--- config.mk ---
export PLATFORM = asap7
export DESIGN_NAME = adpll_lock_detector
export DESIGN_NICKNAME = d
export VERILOG_FILES = /design/src/rtl/adpll_lock_pkg.sv /design/src/rtl/adpll_lock_detector_edge_sync.sv /design/src/rtl/adpll_lock_detector.sv
export SDC_FILE = /design/constraint.sdc
export NUM_CORES = 1
export LEC_CHECK = 0
export BUFFER_PORTS_ARGS = -buffer_cell BUFx2_ASAP7_75t_R
export CAP_MARGIN = 20
export CORE_MARGIN = 1
export CORE_UTILIZATION = 60
export CORNER = TC
export DETAILED_ROUTE_END_ITERATION = 10
export GPL_ROUTABILITY_DRIVEN = 0
export PLACE_DENSITY = 0.8
export SYNTH_ARGS = -nofsm -noshare
export SYNTH_HDL_FRONTEND = slang
export SYNTH_SLANG_ARGS = --single-unit
--- constraint.sdc ---
# times in ps, capacitances in fF
create_clock -name fpga_clk_i -period 580 [get_ports fpga_clk_i]
set_clock_uncertainty 15 [all_clocks]
set_input_delay 58 -clock fpga_clk_i [delete_from_list [all_inputs] [get_ports fpga_clk_i]]
set_output_delay 58 -clock fpga_clk_i [all_outputs]
set_load 5 [all_outputs]
--- src/rtl/adpll_lock_pkg.sv ---
// Shared types and helpers for the ADPLL lock detector: state encoding,
// loss-counter width and a saturating absolute-value function.
package adpll_lock_pkg;

    typedef enum logic [1:0] {
        ST_IDLE    = 2'd0,
        ST_ACQ     = 2'd1,
        ST_LOCKED  = 2'd2,
        ST_STALLED = 2'd3
    } lock_state_e;

    localparam int unsigned LOSS_CNT_W = 8;

    // Absolute value of a sign-extended 'width'-bit quantity; the most-negative
    // code saturates to the largest positive code instead of wrapping.
    function automatic logic [31:0] sat_abs(input logic signed [31:0] value,
                                            input int unsigned        width);
        logic [31:0] max_pos;
        max_pos = (32'd1 << (width - 32'd1)) - 32'd1;
        if (value < 32'sd0) begin
            if (value == (-$signed(max_pos) - 32'sd1)) begin
                sat_abs = max_pos;
            end else begin
                sat_abs = 32'(-value);
            end
        end else begin
            sat_abs = 32'(value);
        end
    endfunction

endpackage

--- src/rtl/adpll_lock_detector_edge_sync.sv ---
// Two-flop synchroniser for the divided clock followed by a registered
// rising-edge detector; the pulse appears 3 cycles after the input rises.
module edge_sync (
    input  logic fpga_clk_i,
    input  logic reset_i,
    input  logic async_i,
    output logic pulse_o
);

    logic sync1_q;
    logic sync2_q;
    logic prev_q;
    logic pulse_q;

    always_ff @(posedge fpga_clk_i) begin
        if (reset_i) begin
            sync1_q <= 1'b0;
            sync2_q <= 1'b0;
            prev_q  <= 1'b0;
            pulse_q <= 1'b0;
        end else begin
            sync1_q <= async_i;
            sync2_q <= sync1_q;
            prev_q  <= sync2_q;
            pulse_q <= sync2_q & ~prev_q;
        end
    end

    assign pulse_o = pulse_q;

endmodule

--- src/rtl/adpll_lock_detector.sv ---
// Lock monitor for one ring node: qualifies phase error on divided-clock
// edges and reports lock, lock loss and stall. Optional statistics outputs
// are enabled with the ADPLL_LOCK_STATS_EN macro.
module adpll_lock_detector
    import adpll_lock_pkg::*;
#(
    parameter int ERROR_WIDTH    = 5,
    parameter int DCO_CC_WIDTH   = 5,
    parameter int LOCK_THRESH    = 1,
    parameter int UNLOCK_THRESH  = 3,
    parameter int LOCK_COUNT     = 16,
    parameter int UNLOCK_COUNT   = 4,
    parameter int TIMEOUT_CYCLES = 1024
) (
    input  logic                           fpga_clk_i,
    input  logic                           reset_i,
    input  logic                           gen_div8_i,
    input  logic signed [ERROR_WIDTH-1:0]  error_i,
    input  logic signed [DCO_CC_WIDTH-1:0] dco_cc_i,
`ifdef ADPLL_LOCK_STATS_EN
    output logic signed [DCO_CC_WIDTH-1:0] cc_min_o,
    output logic signed [DCO_CC_WIDTH-1:0] cc_max_o,
    output logic [LOSS_CNT_W-1:0]          loss_cnt_o,
`endif
    output logic                           locked_o,
    output logic                           stalled_o,
    output logic                           lock_lost_o,
    output logic [1:0]                     state_o
);

    localparam int GOOD_W = $clog2(LOCK_COUNT + 1);
    localparam int BAD_W  = $clog2(UNLOCK_COUNT + 1);
    localparam int TMO_W  = (TIMEOUT_CYCLES > 1) ? $clog2(TIMEOUT_CYCLES) : 1;

    localparam logic [GOOD_W-1:0] GOOD_LAST = GOOD_W'(LOCK_COUNT - 1);
    localparam logic [BAD_W-1:0]  BAD_LAST  = BAD_W'(UNLOCK_COUNT - 1);
    localparam logic [TMO_W-1:0]  TMO_LAST  = TMO_W'(TIMEOUT_CYCLES - 1);

    lock_state_e       state_q, state_d;
    logic [GOOD_W-1:0] good_cnt_q, good_cnt_d;
    logic [BAD_W-1:0]  bad_cnt_q, bad_cnt_d;
    logic [TMO_W-1:0]  tmo_cnt_q, tmo_cnt_d;
    logic              locked_q, locked_d;
    logic              stalled_q, stalled_d;
    logic              lock_lost_q, lock_lost_d;

    logic        edge_pulse_s;
    logic [31:0] abs_err_s;
    logic        good_edge_s;
    logic        bad_edge_s;
    logic        tmo_term_s;

    edge_sync u_edge_sync (
        .fpga_clk_i (fpga_clk_i),
        .reset_i    (reset_i),
        .async_i    (gen_div8_i),
        .pulse_o    (edge_pulse_s)
    );

    assign abs_err_s   = sat_abs(32'(error_i), ERROR_WIDTH);
    assign good_edge_s = (abs_err_s <= 32'(LOCK_THRESH));
    assign bad_edge_s  = (abs_err_s >  32'(UNLOCK_THRESH));
    assign tmo_term_s  = (tmo_cnt_q == TMO_LAST);

    // State, counter and output registers
    always_ff @(posedge fpga_clk_i) begin
        if (reset_i) begin
            state_q     <= ST_IDLE;
            good_cnt_q  <= {GOOD_W{1'b0}};
            bad_cnt_q   <= {BAD_W{1'b0}};
            tmo_cnt_q   <= {TMO_W{1'b0}};
            locked_q    <= 1'b0;
            stalled_q   <= 1'b0;
            lock_lost_q <= 1'b0;
        end else begin
            state_q     <= state_d;
            good_cnt_q  <= good_cnt_d;
            bad_cnt_q   <= bad_cnt_d;
            tmo_cnt_q   <= tmo_cnt_d;
            locked_q    <= locked_d;
            stalled_q   <= stalled_d;
            lock_lost_q <= lock_lost_d;
        end
    end

    // Next-state logic; an edge pulse always takes priority over the timeout
    always_comb begin
        state_d    = state_q;
        good_cnt_d = good_cnt_q;
        bad_cnt_d  = bad_cnt_q;

        if (edge_pulse_s) begin
            tmo_cnt_d = {TMO_W{1'b0}};
        end else if (tmo_term_s) begin
            tmo_cnt_d = tmo_cnt_q;
        end else begin
            tmo_cnt_d = tmo_cnt_q + TMO_W'(1'b1);
        end

        case (state_q)
            ST_IDLE, ST_STALLED: begin
                if (edge_pulse_s) begin
                    state_d    = ST_ACQ;
                    good_cnt_d = {GOOD_W{1'b0}};
                    bad_cnt_d  = {BAD_W{1'b0}};
                end else if (tmo_term_s && (state_q != ST_STALLED)) begin
                    state_d = ST_STALLED;
                end else begin
                    state_d = state_q;
                end
            end
            ST_ACQ: begin
                if (edge_pulse_s) begin
                    if (!good_edge_s) begin
                        good_cnt_d = {GOOD_W{1'b0}};
                    end else if (good_cnt_q == GOOD_LAST) begin
                        state_d    = ST_LOCKED;
                        good_cnt_d = {GOOD_W{1'b0}};
                        bad_cnt_d  = {BAD_W{1'b0}};
                    end else begin
                        good_cnt_d = good_cnt_q + GOOD_W'(1'b1);
                    end
                end else if (tmo_term_s) begin
                    state_d    = ST_STALLED;
                    good_cnt_d = {GOOD_W{1'b0}};
                    bad_cnt_d  = {BAD_W{1'b0}};
                end else begin
                    state_d = ST_ACQ;
                end
            end
            ST_LOCKED: begin
                if (edge_pulse_s) begin
                    if (!bad_edge_s) begin
                        bad_cnt_d = {BAD_W{1'b0}};
                    end else if (bad_cnt_q == BAD_LAST) begin
                        state_d    = ST_ACQ;
                        good_cnt_d = {GOOD_W{1'b0}};
                        bad_cnt_d  = {BAD_W{1'b0}};
                    end else begin
                        bad_cnt_d = bad_cnt_q + BAD_W'(1'b1);
                    end
                end else if (tmo_term_s) begin
                    state_d    = ST_STALLED;
                    good_cnt_d = {GOOD_W{1'b0}};
                    bad_cnt_d  = {BAD_W{1'b0}};
                end else begin
                    state_d = ST_LOCKED;
                end
            end
            default: begin
                state_d    = ST_IDLE;
                good_cnt_d = {GOOD_W{1'b0}};
                bad_cnt_d  = {BAD_W{1'b0}};
            end
        endcase
    end

    // Outputs are decoded from the next state so they register alongside it
    always_comb begin
        locked_d    = (state_d == ST_LOCKED);
        stalled_d   = (state_d == ST_STALLED);
        lock_lost_d = (state_q == ST_LOCKED) && (state_d != ST_LOCKED);
    end

    assign locked_o    = locked_q;
    assign stalled_o   = stalled_q;
    assign lock_lost_o = lock_lost_q;
    assign state_o     = state_q;

`ifdef ADPLL_LOCK_STATS_EN
    logic signed [DCO_CC_WIDTH-1:0] cc_min_q, cc_min_d;
    logic signed [DCO_CC_WIDTH-1:0] cc_max_q, cc_max_d;
    logic [LOSS_CNT_W-1:0]          loss_cnt_q, loss_cnt_d;

    // Control-code extremes while locked and saturating lock-loss count
    always_comb begin
        cc_min_d   = cc_min_q;
        cc_max_d   = cc_max_q;
        loss_cnt_d = loss_cnt_q;
        if ((state_q != ST_LOCKED) && (state_d == ST_LOCKED)) begin
            cc_min_d = dco_cc_i;
            cc_max_d = dco_cc_i;
        end else if ((state_q == ST_LOCKED) && edge_pulse_s) begin
            cc_min_d = (dco_cc_i < cc_min_q) ? dco_cc_i : cc_min_q;
            cc_max_d = (dco_cc_i > cc_max_q) ? dco_cc_i : cc_max_q;
        end else begin
            cc_min_d = cc_min_q;
            cc_max_d = cc_max_q;
        end
        if (lock_lost_d && (loss_cnt_q != {LOSS_CNT_W{1'b1}})) begin
            loss_cnt_d = loss_cnt_q + LOSS_CNT_W'(1'b1);
        end else begin
            loss_cnt_d = loss_cnt_q;
        end
    end

    // Statistics registers
    always_ff @(posedge fpga_clk_i) begin
        if (reset_i) begin
            cc_min_q   <= {DCO_CC_WIDTH{1'b0}};
            cc_max_q   <= {DCO_CC_WIDTH{1'b0}};
            loss_cnt_q <= {LOSS_CNT_W{1'b0}};
        end else begin
            cc_min_q   <= cc_min_d;
            cc_max_q   <= cc_max_d;
            loss_cnt_q <= loss_cnt_d;
        end
    end

    assign cc_min_o   = cc_min_q;
    assign cc_max_o   = cc_max_q;
    assign loss_cnt_o = loss_cnt_q;
`else
    logic unused_dco_cc_s;
    assign unused_dco_cc_s = ^dco_cc_i;
`endif

endmodule

==> results.txt, run 1 <==
The basic-gate share of the synthesized area counting and, or, nand and nor cells works out to 0.3113. The design draws 0.1031 mW. The tools report the synthesized netlist cell count as 161. The slowest stage of the critical path is the DFFHQNx1 cell. Counting distinct cell types in the post-synthesis netlist gives 30. Share of total power consumed by net switching: 0.2124. The most heavily used metal layer in global routing is M3.

Setup slack closes at 288.8 ps. The signed area change from the synthesized netlist to the final layout is 11.37%. The floorplan core area was 32.76 um2; the max-slew headroom at the worst pin was 0.6991. Standard-cell row count: 21. The worst setup path is launched from a flop.

The M2 track demand over resource came out at 0.1298. The tools report the wire length reported by the detailed router as 309 um. Synthesis inferred 27 register bits. The setup fix buffers added after clock tree synthesis is 0, and the M3 track utilization from global routing is 0.1415.

The fraction of synthesized cell area taken by the top area cell type works out to 0.3838. The total number of nets in the final design is 186, and the proportion of register bits with asynchronous set or reset after synthesis is 0. In the post-synthesis netlist, the biggest area contributors are DFFHQNx1, AND3x1, INVx1. The internal power of the cells totals 0.08121 mW. Leading cell type by number of instances after synthesis: DFFHQNx1. In the routed design, unresolved DRC markers number 0.

The share of the synthesized netlist area taken by xor and xnor gates was 0.03127; the clock buffer count from CTS was 3. On the worst path, the slowest cell contributes a delay of 73 ps. The number of failing setup endpoints in the final timing report came out at 0. The average routed wire per standard cell came out at 1.444 um. The count of nets left with antenna violations once routing finished came out at 0.

Setup repair after global routing left no endpoint under its margin. The post-synthesis instance area was 20.51 um2; the power density over the cells was 4514 nW/um2. The leading register cell type out of synthesis is DFFHQNx1. The run finished with clean final reports.

The top-level I/O count came out at 18. The fraction of layout instances using a drive strength above 1 works out to 0.3023. STA puts the critical path data arrival time at 320 ps.

The slew at the pin with the worst max-slew slack is 96.27 ps. The clock-pin slew on the worst setup and hold paths works out to 48 ps. STA classifies the critical path endpoint as a flop. Path type of the worst setup path: flop to flop.

The min-delay analysis places its worst path in the category primary input to flop. The effective utilization at floorplan is 0.6262. The clock root buffer is BUFx2. After layout, the minimum clock period comes to 291.2 ps. The commonest cells after synthesis are DFFHQNx1, INVx1, AND3x1, AND2x2. The clock net in this run drives a total of 27 sinks. The number of antenna diodes in the final layout is 0.

The biggest area contributor in the post-synthesis netlist is DFFHQNx1. The setup slack at placement was 291.4 ps. The all-layer global routing usage was 0.06323. Max-cap violations in this run came to 0. For this block, the via count after detailed routing is 1419.

The sequential cell area fraction in the yosys report is 0.3838. Die extent in y: 7.847 um. The floorplan step defined a die boundary enclosing 61.58 um2. The M4 demand-to-capacity share in global routing is 0.02361.

The post-route fraction of the period consumed by the critical path is 0.5021, and the count of warnings emitted by yosys is 1. The adder and majority gate portion of the synthesized area came out at 0. The first global-routing pass estimated 509 um of wire. The compound-gate portion of the synthesized area is 0.2018, and the share of total power in combinational logic is 0.065. The mean post-synth cell area was 0.1274 um2. After legalization and detailed placement, the total HPWL measured 237.4 um. The pre-antenna-repair detailed-routing pass consisted of 2 iterations. The signal on the critical path passes through OR4x2, NOR3x1, OA211x2, AO211x2, AND4x1. For the portion of total power attributed to the clock network, the log shows 0.386. The average vias per placed instance is 6.631, and the via count of the first global-routing pass is 1277.

Relative contribution of sequential cells to total power: 0.549. Summed over all layers, the global routing overflow is 0. Data on the critical path is required at its endpoint by 609 ps. The kind of cell with the highest combined delay along the critical path is simple AND/OR/NAND/NOR gates. For the count of final max-slew check failures, the log shows 0. Input and output buffers added on the ports amount to 12. By area, the combinational part of the netlist is dominated by simple AND/OR/NAND/NOR gates.

The number of buffer and inverter stages on the critical path came out at 0. For the violation count after the first detailed-routing iteration, the log shows 15. The logs give 20.05 nW for the cell leakage power and 0.02191 mW for the switching power summed over all nets. The run gives 1 as the total number of H-tree levels.

In this run the horizontal extent of the chip is 7.847 um. TritonCTS built the clock tree. Based on the critical path, the design can be clocked at up to 3434 MHz. The tools report the clock latency of the later-clocked register in the worst-skew pair as 53 ps. The hold violation count in the final report is 0, and the number of buffers on the longest clock path is 2. In this run the worst path has a maximum fanout of 6. The run gives 0 ps as the setup TNS.

Across the VDD grid, the largest voltage drop is 4013 uV. The number of nets in the synthesized netlist is 174. Entering global routing, the biggest net connects 17 pins.
-- power by group through the flow --
stage	Clock, mW	Sequential [mW]	Combinational, mW
finish	0.0398	0.0567	0.00672
global placement	0	0.0592	0.00646
floorplan	0	0.0589	0.00552
detailed placement	0	0.0592	0.00659
CTS	0.0402	0.0567	0.00661
global route	0.0414	0.0567	0.00699
-- cells in the final DEF (no fill, tap or decap), types with 4 or more instances in the layout --
cell       n
AND2x2    10
AND3x1    12
AO21x1     9
AOI21x1    5
BUFx2     16
DFFHQNx1  27
INVx1     21
NAND2x1    4
NOR2x1     9
NOR3x1     5
OA211x2    6
OA21x2     5
OR2x2      5
OR3x1      9
OR4x1      6
-- stage by stage --
| stage | instances | cell area (um2) | hold slack, ps | utilization |
|---|---|---|---|---|
| 5_1_grt | 214 | 22.85 | 7.056 | 0.6974 |
| 3_5_place_dp | 209 | 22.12 | 34.35 | 0.6751 |
| 6_report | 214 | 22.85 | 8.405 | 0.6974 |
| 4_1_cts | 213 | 22.77 | 0.1061 | 0.6951 |
| 3_3_place_gp | 209 | 22.12 | 34.01 | 0.6751 |
| 2_1_floorplan | 161 | 20.51 | 33.76 | - |
-- sequential cells by signal, summed over array words and instances (netlist names), 2 cells and up --
name / count
tmo_cnt_q: 10
good_cnt_q: 5
bad_cnt_q: 3
state_o: 2
-- what timing repair did --
item / CTS / global route
gates resized for setup: 0 / 0
endpoints found under the setup margin: 0 / 0
endpoints found under the hold margin: 0 / 1
hold buffers: 0 / 1
-- worst paths after layout --
check             cells past startpoint                            from                        endpoint  slack (ps)
setup reg to reg                      5       tmo_cnt_q[1]$_SDFFE_PP0N_            stalled_o$_SDFF_PP0_         289
hold reg to reg                       1  u_edge_sync.sync1_q$_SDFF_PP0_  u_edge_sync.sync2_q$_SDFF_PP0_          33
hold / removal                        2                         reset_i  u_edge_sync.sync2_q$_SDFF_PP0_           8
setup / recovery                      5       tmo_cnt_q[1]$_SDFFE_PP0N_            stalled_o$_SDFF_PP0_         289
-- cells by family (layout without fill, tap and decap cells) --
logic type / after synthesis / in the layout
DFF: 27 / 27
buffers and inverters: 28 / 39
AOI/OAI and AO/OA: 36 / 36
and+or+nand+nor: 66 / 66
xor gates and xnor gates: 4 / 4
-- worst reg2reg max path: cells and delay by family, from the launching register on --
family           cells  stage delay (ps)
AND/OR/NAND/NOR      3              126
flip-flops           1               73
AO/OA/AOI/OAI        2               68
-- layer usage --
layer  up-vias  wire [um]
M5           0          4
M7           -          0
M3          60        165
M2         769        113
M6           0          0
M4          11         26
M1         579          -
-- area by class of cell --
type	count	area (um2)
well taps	42	1.225
inverters	22	0.9769
multi-input cells	106	11.17
clock buffers	4	0.6561
flip-flops and latches	27	7.873
fillers	167	9.914
repair buffers	13	0.9477
Power figures use the tool's default switching activity.
==> inputs of run 2 (changes only) <==
Settings changed: ABC_AREA set to 1, CORE_UTILIZATION 60 to 58, PLACE_DENSITY 0.8 to 0.77.
Clock period 580 ps to 270 ps, I/O delays scaled along.
==> results.txt, run 2 <==
The flow ran to the end, and the final reports show no timing, DRC or antenna violations. The classification of the worst-slack hold path was primary input to flop. Entering global routing, the biggest net connects 17 pins.

The tools report the launch point of the worst reg-to-reg path as tmo_cnt_q[1]$_SDFFE_PP0N_. In this run the vertical extent of the chip is 8.150 um. The tools report the portion of total power attributed to the clock network as 0.346. Leading cell type by number of instances after synthesis: INVx1. Leading register cell type out of synthesis: DFFHQNx1. STA puts the critical path data required time at 310 ps.

The total number of H-tree levels is 1. The kind of cell adding the most delay to the critical path was simple AND/OR/NAND/NOR gates. The tools report the cell leakage power as 24.27 nW.

The number of different library cells used by synthesis comes to 26. The number of buffer and inverter stages on the critical path is 1. In this run the remaining antenna-violating nets after routing total 0. The share of total power in combinational logic is 0.153, and the proportion of register bits with asynchronous set or reset after synthesis is 0. Row generation in the floorplan step produced 22 rows.

Measured along the x axis, the die boundary spans 8.150 um. The top cell types in the final layout, fill and taps aside, are INVx1, NOR2x1, DFFHQNx1. In this run, the number of DRC markers left after iteration 0 of detailed routing was 31. For hold timing, the worst endpoint is u_edge_sync.sync1_q$_SDFF_PP0_. The count of warnings emitted by yosys is 1, and the cell count of the worst reg-to-reg path is 10.

The largest registers in the layout are tmo_cnt_q (10), good_cnt_q (5), bad_cnt_q (3). The run gives 36.25 um2 as the floorplan core area. Wire length reported by the detailed router: 324 um. The signal on the critical path passes through NOR2x2, NAND2x2, BUFx4f, NOR2x2, NAND2x2, OAI21x1, NAND2x1, NOR2x1, OAI21x1, NOR2x2. Hold timing on the final database bottoms out at a slack of 4.624 ps.

The most frequent standard cell in the layout excluding fill and tap cells is INVx1. The run gives 0 as the count of final max-slew check failures. Counting stages on the worst path, the most repeated cell is NOR2x2. For the arrival time of data at the critical path endpoint, the log shows 306 ps.

The flop-to-flop setup slack came out at 4 ps. TritonCTS built the clock tree. The number of placed cells counting well taps came out at 243. The clock root buffer was BUFx2.

The setup TNS was 0 ps. Setup repair after global routing could not meet its margin everywhere. At the end of the flow, the number of nets in the layout was 226.

The effective utilization at floorplan is 0.6054. The first global-routing pass estimated 579 um of wire. After synthesis the netlist holds a flip-flop and latch count of 27.

Prior to clock tree synthesis, the placed netlist has a worst setup slack of -4.903 ps. The clock passes through at most 2 buffers. Clock-pin slew on the worst setup and hold paths: 47 ps. The cell type contributing the most total cell area after synthesis was DFFHQNx1. Kind of end point of the critical path: a flop. In this run the cell area measured after placement is 24.63 um2. The worst hold path begins at gen_div8_i. Number of cells traversed by the worst hold path: 4.

Ranked by total cell area, the synthesized netlist is headed by DFFHQNx1, NOR2x1, AOI21x1. The number of antenna diodes in the final layout is 0. In this run the count of I/O pins placed on the die edge is 18. The die covers 66.42 um2. Register name with the most flops: tmo_cnt_q. The share of total power consumed by net switching was 0.2494.

Averaged over all synthesized cells, the footprint is 0.1219 um2. The tools report the half-perimeter wire length after placement as 255.2 um. The finished layout holds 256 standard cells, fillers aside. Setup violations remaining at the end of the flow were counted as 0. The switching power summed over all nets was 0.06156 mW; the post-synthesis instance area was 21.94 um2.

After layout, the design draws a total of 0.2468 mW. Summed over all layers, the global routing overflow is 0. The cell at the slowest stage of the critical path was DFFHQNx1. The hold violation count in the final report is 0.

Post-detailed-route DRC marker count: 0. The number of buffers inserted by port buffering was 12. The all-layer global routing usage came out at 0.06564. Final core utilization: 0.7200.

For the worst-skew pair, the clock arrives at the later sink with an insertion delay of 52 ps. For the number of inserted filler cells in the final layout, the log shows 205. The cell count after synthesis came out at 180. The signed area change from the synthesized netlist to the final layout is 18.94%, and the largest stage delay on the critical path is 70 ps. The fraction of layout instances using a drive strength above 1 is 0.3585, and the flip-flop count of the largest register after layout is 10. Via count of the first global-routing pass: 1470. The average vias per placed instance was 5.723. The post-route fraction of the period consumed by the critical path is 0.9851.

The run gives 0.8033 as the max-slew headroom at the worst pin. At the pin with the least slew margin, the transition time is 62.94 ps. The number of violations of the max-capacitance limit was 0; the fraction of synthesized cell area taken by the top area cell type was 0.3588. The number of nets handed over by synthesis was 193. The run gives 27 as the number of clock sinks.

Capture point of the worst reg-to-reg path: locked_o$_SDFF_PP0_. Setup slack closes at 4.028 ps. Timing would allow up to 3760 MHz.

The smallest clock period supported by the final layout is computed as 266.0 ps. Maximum fanout encountered on the critical timing path: 5. The worst setup path is of the flop to flop kind. The power density over the cells was 9456 nW/um2; the relative contribution of sequential cells to total power was 0.501.

The sequential cell area fraction in the yosys report is 0.3588, and the average routed wire per standard cell is 1.266 um. The final route contains 1465 vias. With fillers left out, the area of the finished cells amounts to 26.10 um2. By count the netlist is led by INVx1, DFFHQNx1, NOR2x1, AOI21x1.

Worst-case vdd ir drop: 3296 uV. Startpoint type of the worst setup path: a flop. The tools report the clock buffer count from CTS as 3.

The length of the first detailed-routing pass in iterations is 2. The internal portion of the total power is 0.1852 mW.
-- run 2: cell count changes in the layout (fill, tap and decap cells not counted), moves of 9 or more --
cell     previous run  this run
AOI21x1             5        14
BUFx3               0        12
NOR2x1              9        26
INVx1              21        33
OAI21x1             3        13
AND3x1             12         3
-- run 2: cells by family after synthesis --
| logic type | count (synthesis) | share of synthesized area |
|---|---|---|
| compound gates | 47 | 0.2359 |
| xor+xnor | 5 | 0.03654 |
| buf+inv | 39 | 0.08970 |
| flops | 27 | 0.3588 |
| simple gates | 62 | 0.2791 |
-- run 2: how the worst max path moves through the flow --
stage / startpoint / cells past startpoint / endpoint
6_report: tmo_cnt_q[1]$_SDFFE_PP0N_ / 10 / locked_o$_SDFF_PP0_
5_1_grt: tmo_cnt_q[1]$_SDFFE_PP0N_ / 10 / locked_o$_SDFF_PP0_
4_1_cts: tmo_cnt_q[0]$_SDFFE_PP0N_ / 10 / locked_o$_SDFF_PP0_
3_5_place_dp: tmo_cnt_q[1]$_SDFFE_PP0N_ / 10 / stalled_o$_SDFF_PP0_
3_3_place_gp: tmo_cnt_q[1]$_SDFFE_PP0N_ / 10 / stalled_o$_SDFF_PP0_
2_1_floorplan: tmo_cnt_q[0]$_SDFFE_PP0N_ / 8 / locked_o$_SDFF_PP0_
-- run 2: area by class of cell --
type | instances | area [um2] | area share
inverters | 37 | 1.706 | 0.06536
well taps | 44 | 1.283 | 0.04916
repair buffers | 30 | 2.406 | 0.09218
flip-flops and latches | 27 | 7.888 | 0.3022
clock buffers | 4 | 0.6561 | 0.02514
multi-input cells | 114 | 12.16 | 0.4659
-- run 2: power groups by stage --
stage          logic, mW  clock network, mW  registers [mW]
2_1_floorplan     0.0281                  0           0.129
5_1_grt           0.0397             0.0893           0.124
6_report          0.0378             0.0853           0.124
3_3_place_gp      0.0352                  0           0.129
3_5_place_dp      0.0358                  0           0.129
4_1_cts           0.0380             0.0865           0.124
-- run 2: worst min-delay path: cells and delay by family --
kind,cells,cell delay (ps)
buf+inv,3,48
simple gates,1,19
-- run 2: layer usage --
metal | global-route usage | vias up | wire length (um)
M2 | 0.1469 | 778 | 132
M5 | 0.01494 | 0 | 5
M3 | 0.1376 | 60 | 162
M7 | 0 | - | 0
M6 | 0 | 0 | 0
M4 | 0.01796 | 6 | 25
M1 | - | 621 | -
-- run 2: timing repair --
| action | in CTS | in global routing |
|---|---|---|
| hold endpoints to repair | 8 | 0 |
| pin swaps | 3 | 1 |
| endpoints found under the setup margin | 6 | 9 |
| hold buffers | 5 | 0 |
| cloned | 0 | 0 |
| resized for setup | 2 | 1 |
| setup buffers | 2 | 2 |
==> inputs of run 3 (changes only) <==
Settings changed: CORE_ASPECT_RATIO set to 1.5.
==> results.txt, run 3 (synthesis results as in run 2) <==
The number of failing setup endpoints in the final timing report is 0. The signal on the critical path passes through NOR2x1, NAND2x2, NOR3x2, BUFx3, NAND2x2, INVx2, BUFx3, OA21x2, OA21x2. After the first detailed-routing iteration, the DRC count stood at 23. After clock tree synthesis, the clock-pin slew on the worst setup and hold paths is 49 ps.

Setup slack at placement: -0.2813 ps. The run finished with clean final reports. The largest stage delay on the critical path was 65 ps; the clock buffer count from CTS was 3.

The footprint of the flip-flops and latches is 7.888 um2, and the number of logic stages on the critical path including buffering is 9. The average routed wire per standard cell was 1.272 um; the slew at the pin with the worst max-slew slack was 67.03 ps. The number of nets with antenna violations after routing came out at 0.

The tools report the via count of the first global-routing pass as 1564. The total overflow reported by the global router was 0; the fraction of layout instances using a drive strength above 1 was 0.3761. Counting along the longest clock path gives a buffer depth of 2.

In the routed design, unresolved DRC markers number 0. Using the TritonRoute via totals, the vias-per-cell ratio works out to 5.294. The worst-case vdd ir drop was 6630 uV. CTS saw 27 sinks. The M4 demand-to-capacity share in global routing is 0.01365, and the effective utilization at floorplan is 0.6059.

The arrival time of data at the critical path endpoint is 289 ps. The floorplan step defined a core boundary enclosing 36.22 um2. In this run the horizontal extent of the chip is 7.022 um. Counting cells, the worst reg-to-reg path comes to 9.

The largest registers in the layout are tmo_cnt_q (10), good_cnt_q (5), bad_cnt_q (3). Max-cap violations in this run came to 0. The repair_antennas step left the layout with diodes totalling 0.

The run gives 0.7905 as the max-slew headroom at the worst pin. TritonCTS built the clock tree. The tools report the number of inserted filler cells in the final layout as 216. The worst register-to-register path ends at tmo_cnt_q[3]$_SDFFE_PP0N_.

In the post-route analysis, the smallest setup slack over all paths is 9.099 ps. The post-route fraction of the period consumed by the critical path is 0.9663, and the number of buffer and inverter stages on the critical path is 3. The run gives 27 as the standard-cell row count. The kind of cell adding the most delay to the critical path was simple AND/OR/NAND/NOR gates. The register with the most flip-flops in the layout has 10 of them. The library cell used most frequently in the layout, excluding fill and tap cells, is INVx1. CTS placed an instance of BUFx2 at the clock tree root. Buffers placed on the I/O ports in this run total 12. The run gives 4 as the length of the first detailed-routing pass in iterations. Measured along the y axis, the die boundary spans 9.533 um.

The top cell types in the final layout, fill and taps aside, are INVx1, NOR2x1, DFFHQNx1. The tightest hold margin is 4.111 ps, and the highest achievable clock rate is 3833 MHz. The first global-routing pass estimated 614 um of wire. The final core utilization is 0.7440. The maximum fanout encountered on the critical timing path is 7, and the half-perimeter wire length after placement is 276.1 um. The tightest min-delay check is of the primary input to flop type.

The M3 track utilization from global routing was 0.1769. The clock latency of the later-clocked register in the worst-skew pair came out at 53 ps. The final instance count without filler cells was 272; the wire length reported by the detailed router was 346 um.

The clock period could shrink to 260.9 ps. The signed area change from the synthesized netlist to the final layout is 22.79%. The path type of the worst setup path is flop to flop. The hold violation count in the final report is 0. The tools report the capture point of the critical path as tmo_cnt_q[3]$_SDFFE_PP0N_. The total die area is 66.94 um2, and the final non-filler cell area is 26.94 um2.

The power density over the cells came out at 9250 nW/um2. In this run the critical register-to-register path is launched from tmo_cnt_q[5]$_SDFFE_PP0N_. The count of final max-slew check failures was 0.

In the final layout, the multi-input gates occupy 12.16 um2. More flip-flops sit in one register than any other, and that register is tmo_cnt_q. Overall power consumption after layout is estimated at 0.2492 mW. Summing all placed instances gives a cell area of 25.00 um2. Entering global routing, the biggest net connects 17 pins.

For the total number of H-tree levels, the log shows 1. In this run the register-to-register setup slack is 9 ps. For the M2 track demand over resource, the log shows 0.1208. Detailed routing inserted a total of 1440 vias. The analysis attributes to cell leakage a power of 25.52 nW. The run gives 18 as the top-level I/O count. Cell at the slowest stage of the critical path: DFFHQNx1.

Tracing the worst setup path back leads to its startpoint at tmo_cnt_q[5]$_SDFFE_PP0N_. In this run, placement finished with an instance count of 254. The most heavily used metal layer in global routing is M3. The kind of end point of the critical path is a flop.

The worst setup path is launched from a flop. The logs give 232 for the total number of nets in the final design and 298 ps for the worst endpoint required time. The all-layer global routing usage is 0.07050, and the setup TNS is 0 ps.
[run 3: changes by cell type in the layout (fill, tap and decap cells not counted), sizes merged]
cell | previous run | this run
BUF | 34 | 40
[run 3: layout make-up]
type                       instances  share of cell area
clock buffer                       4             0.02435
inverter                          37             0.06331
multi-input combinational        114              0.4513
sequential                        27              0.2927
tap                               54             0.05844
timing repair buffer              36              0.1098
[run 3: timing repair]
action / 4_1_cts / 5_1_grt
endpoints found under the hold margin: 9 / 0
resized for setup: 1 / 1
hold buffers: 5 / 0
setup buffers: 4 / 5
pin swaps: 1 / 0
setup endpoints to repair: 2 / 9
[run 3: how the worst min path moves through the flow]
stage	startpoint	endpoint	slack, ps	depth (start not counted)
2_1_floorplan	gen_div8_i	u_edge_sync.sync1_q$_SDFF_PP0_	19	1
3_3_place_gp	u_edge_sync.sync1_q$_SDFF_PP0_	u_edge_sync.sync2_q$_SDFF_PP0_	34	1
3_5_place_dp	u_edge_sync.sync1_q$_SDFF_PP0_	u_edge_sync.sync2_q$_SDFF_PP0_	35	1
4_1_cts	gen_div8_i	u_edge_sync.sync1_q$_SDFF_PP0_	2	4
5_1_grt	gen_div8_i	u_edge_sync.sync1_q$_SDFF_PP0_	1	4
6_report	gen_div8_i	u_edge_sync.sync1_q$_SDFF_PP0_	4	4
[run 3: worst reg2reg max path: stages, from the launching register on]
cell      delay (ps)
DFFHQNx1          65
NOR2x1            22
NAND2x2           18
NOR3x2            17
BUFx3             23
NAND2x2           12
INVx2             11
BUFx3             23
OA21x2            25
OA21x2            21
[run 3: per-layer routing]
layer / vias to the layer above / wire length (um)
M6: 0 / 0
M7: - / 0
M3: 36 / 207
M5: 0 / 8
M2: 761 / 118
M4: 10 / 11
M1: 633 / -
[run 3: power by group]
| part | internal [mW] | total, mW | switching, mW |
|---|---|---|---|
| logic | 0.0171 | 0.0395 | 0.0224 |
| clock network | 0.0482 | 0.0861 | 0.0379 |
| registers | 0.121 | 0.124 | 0.00248 |
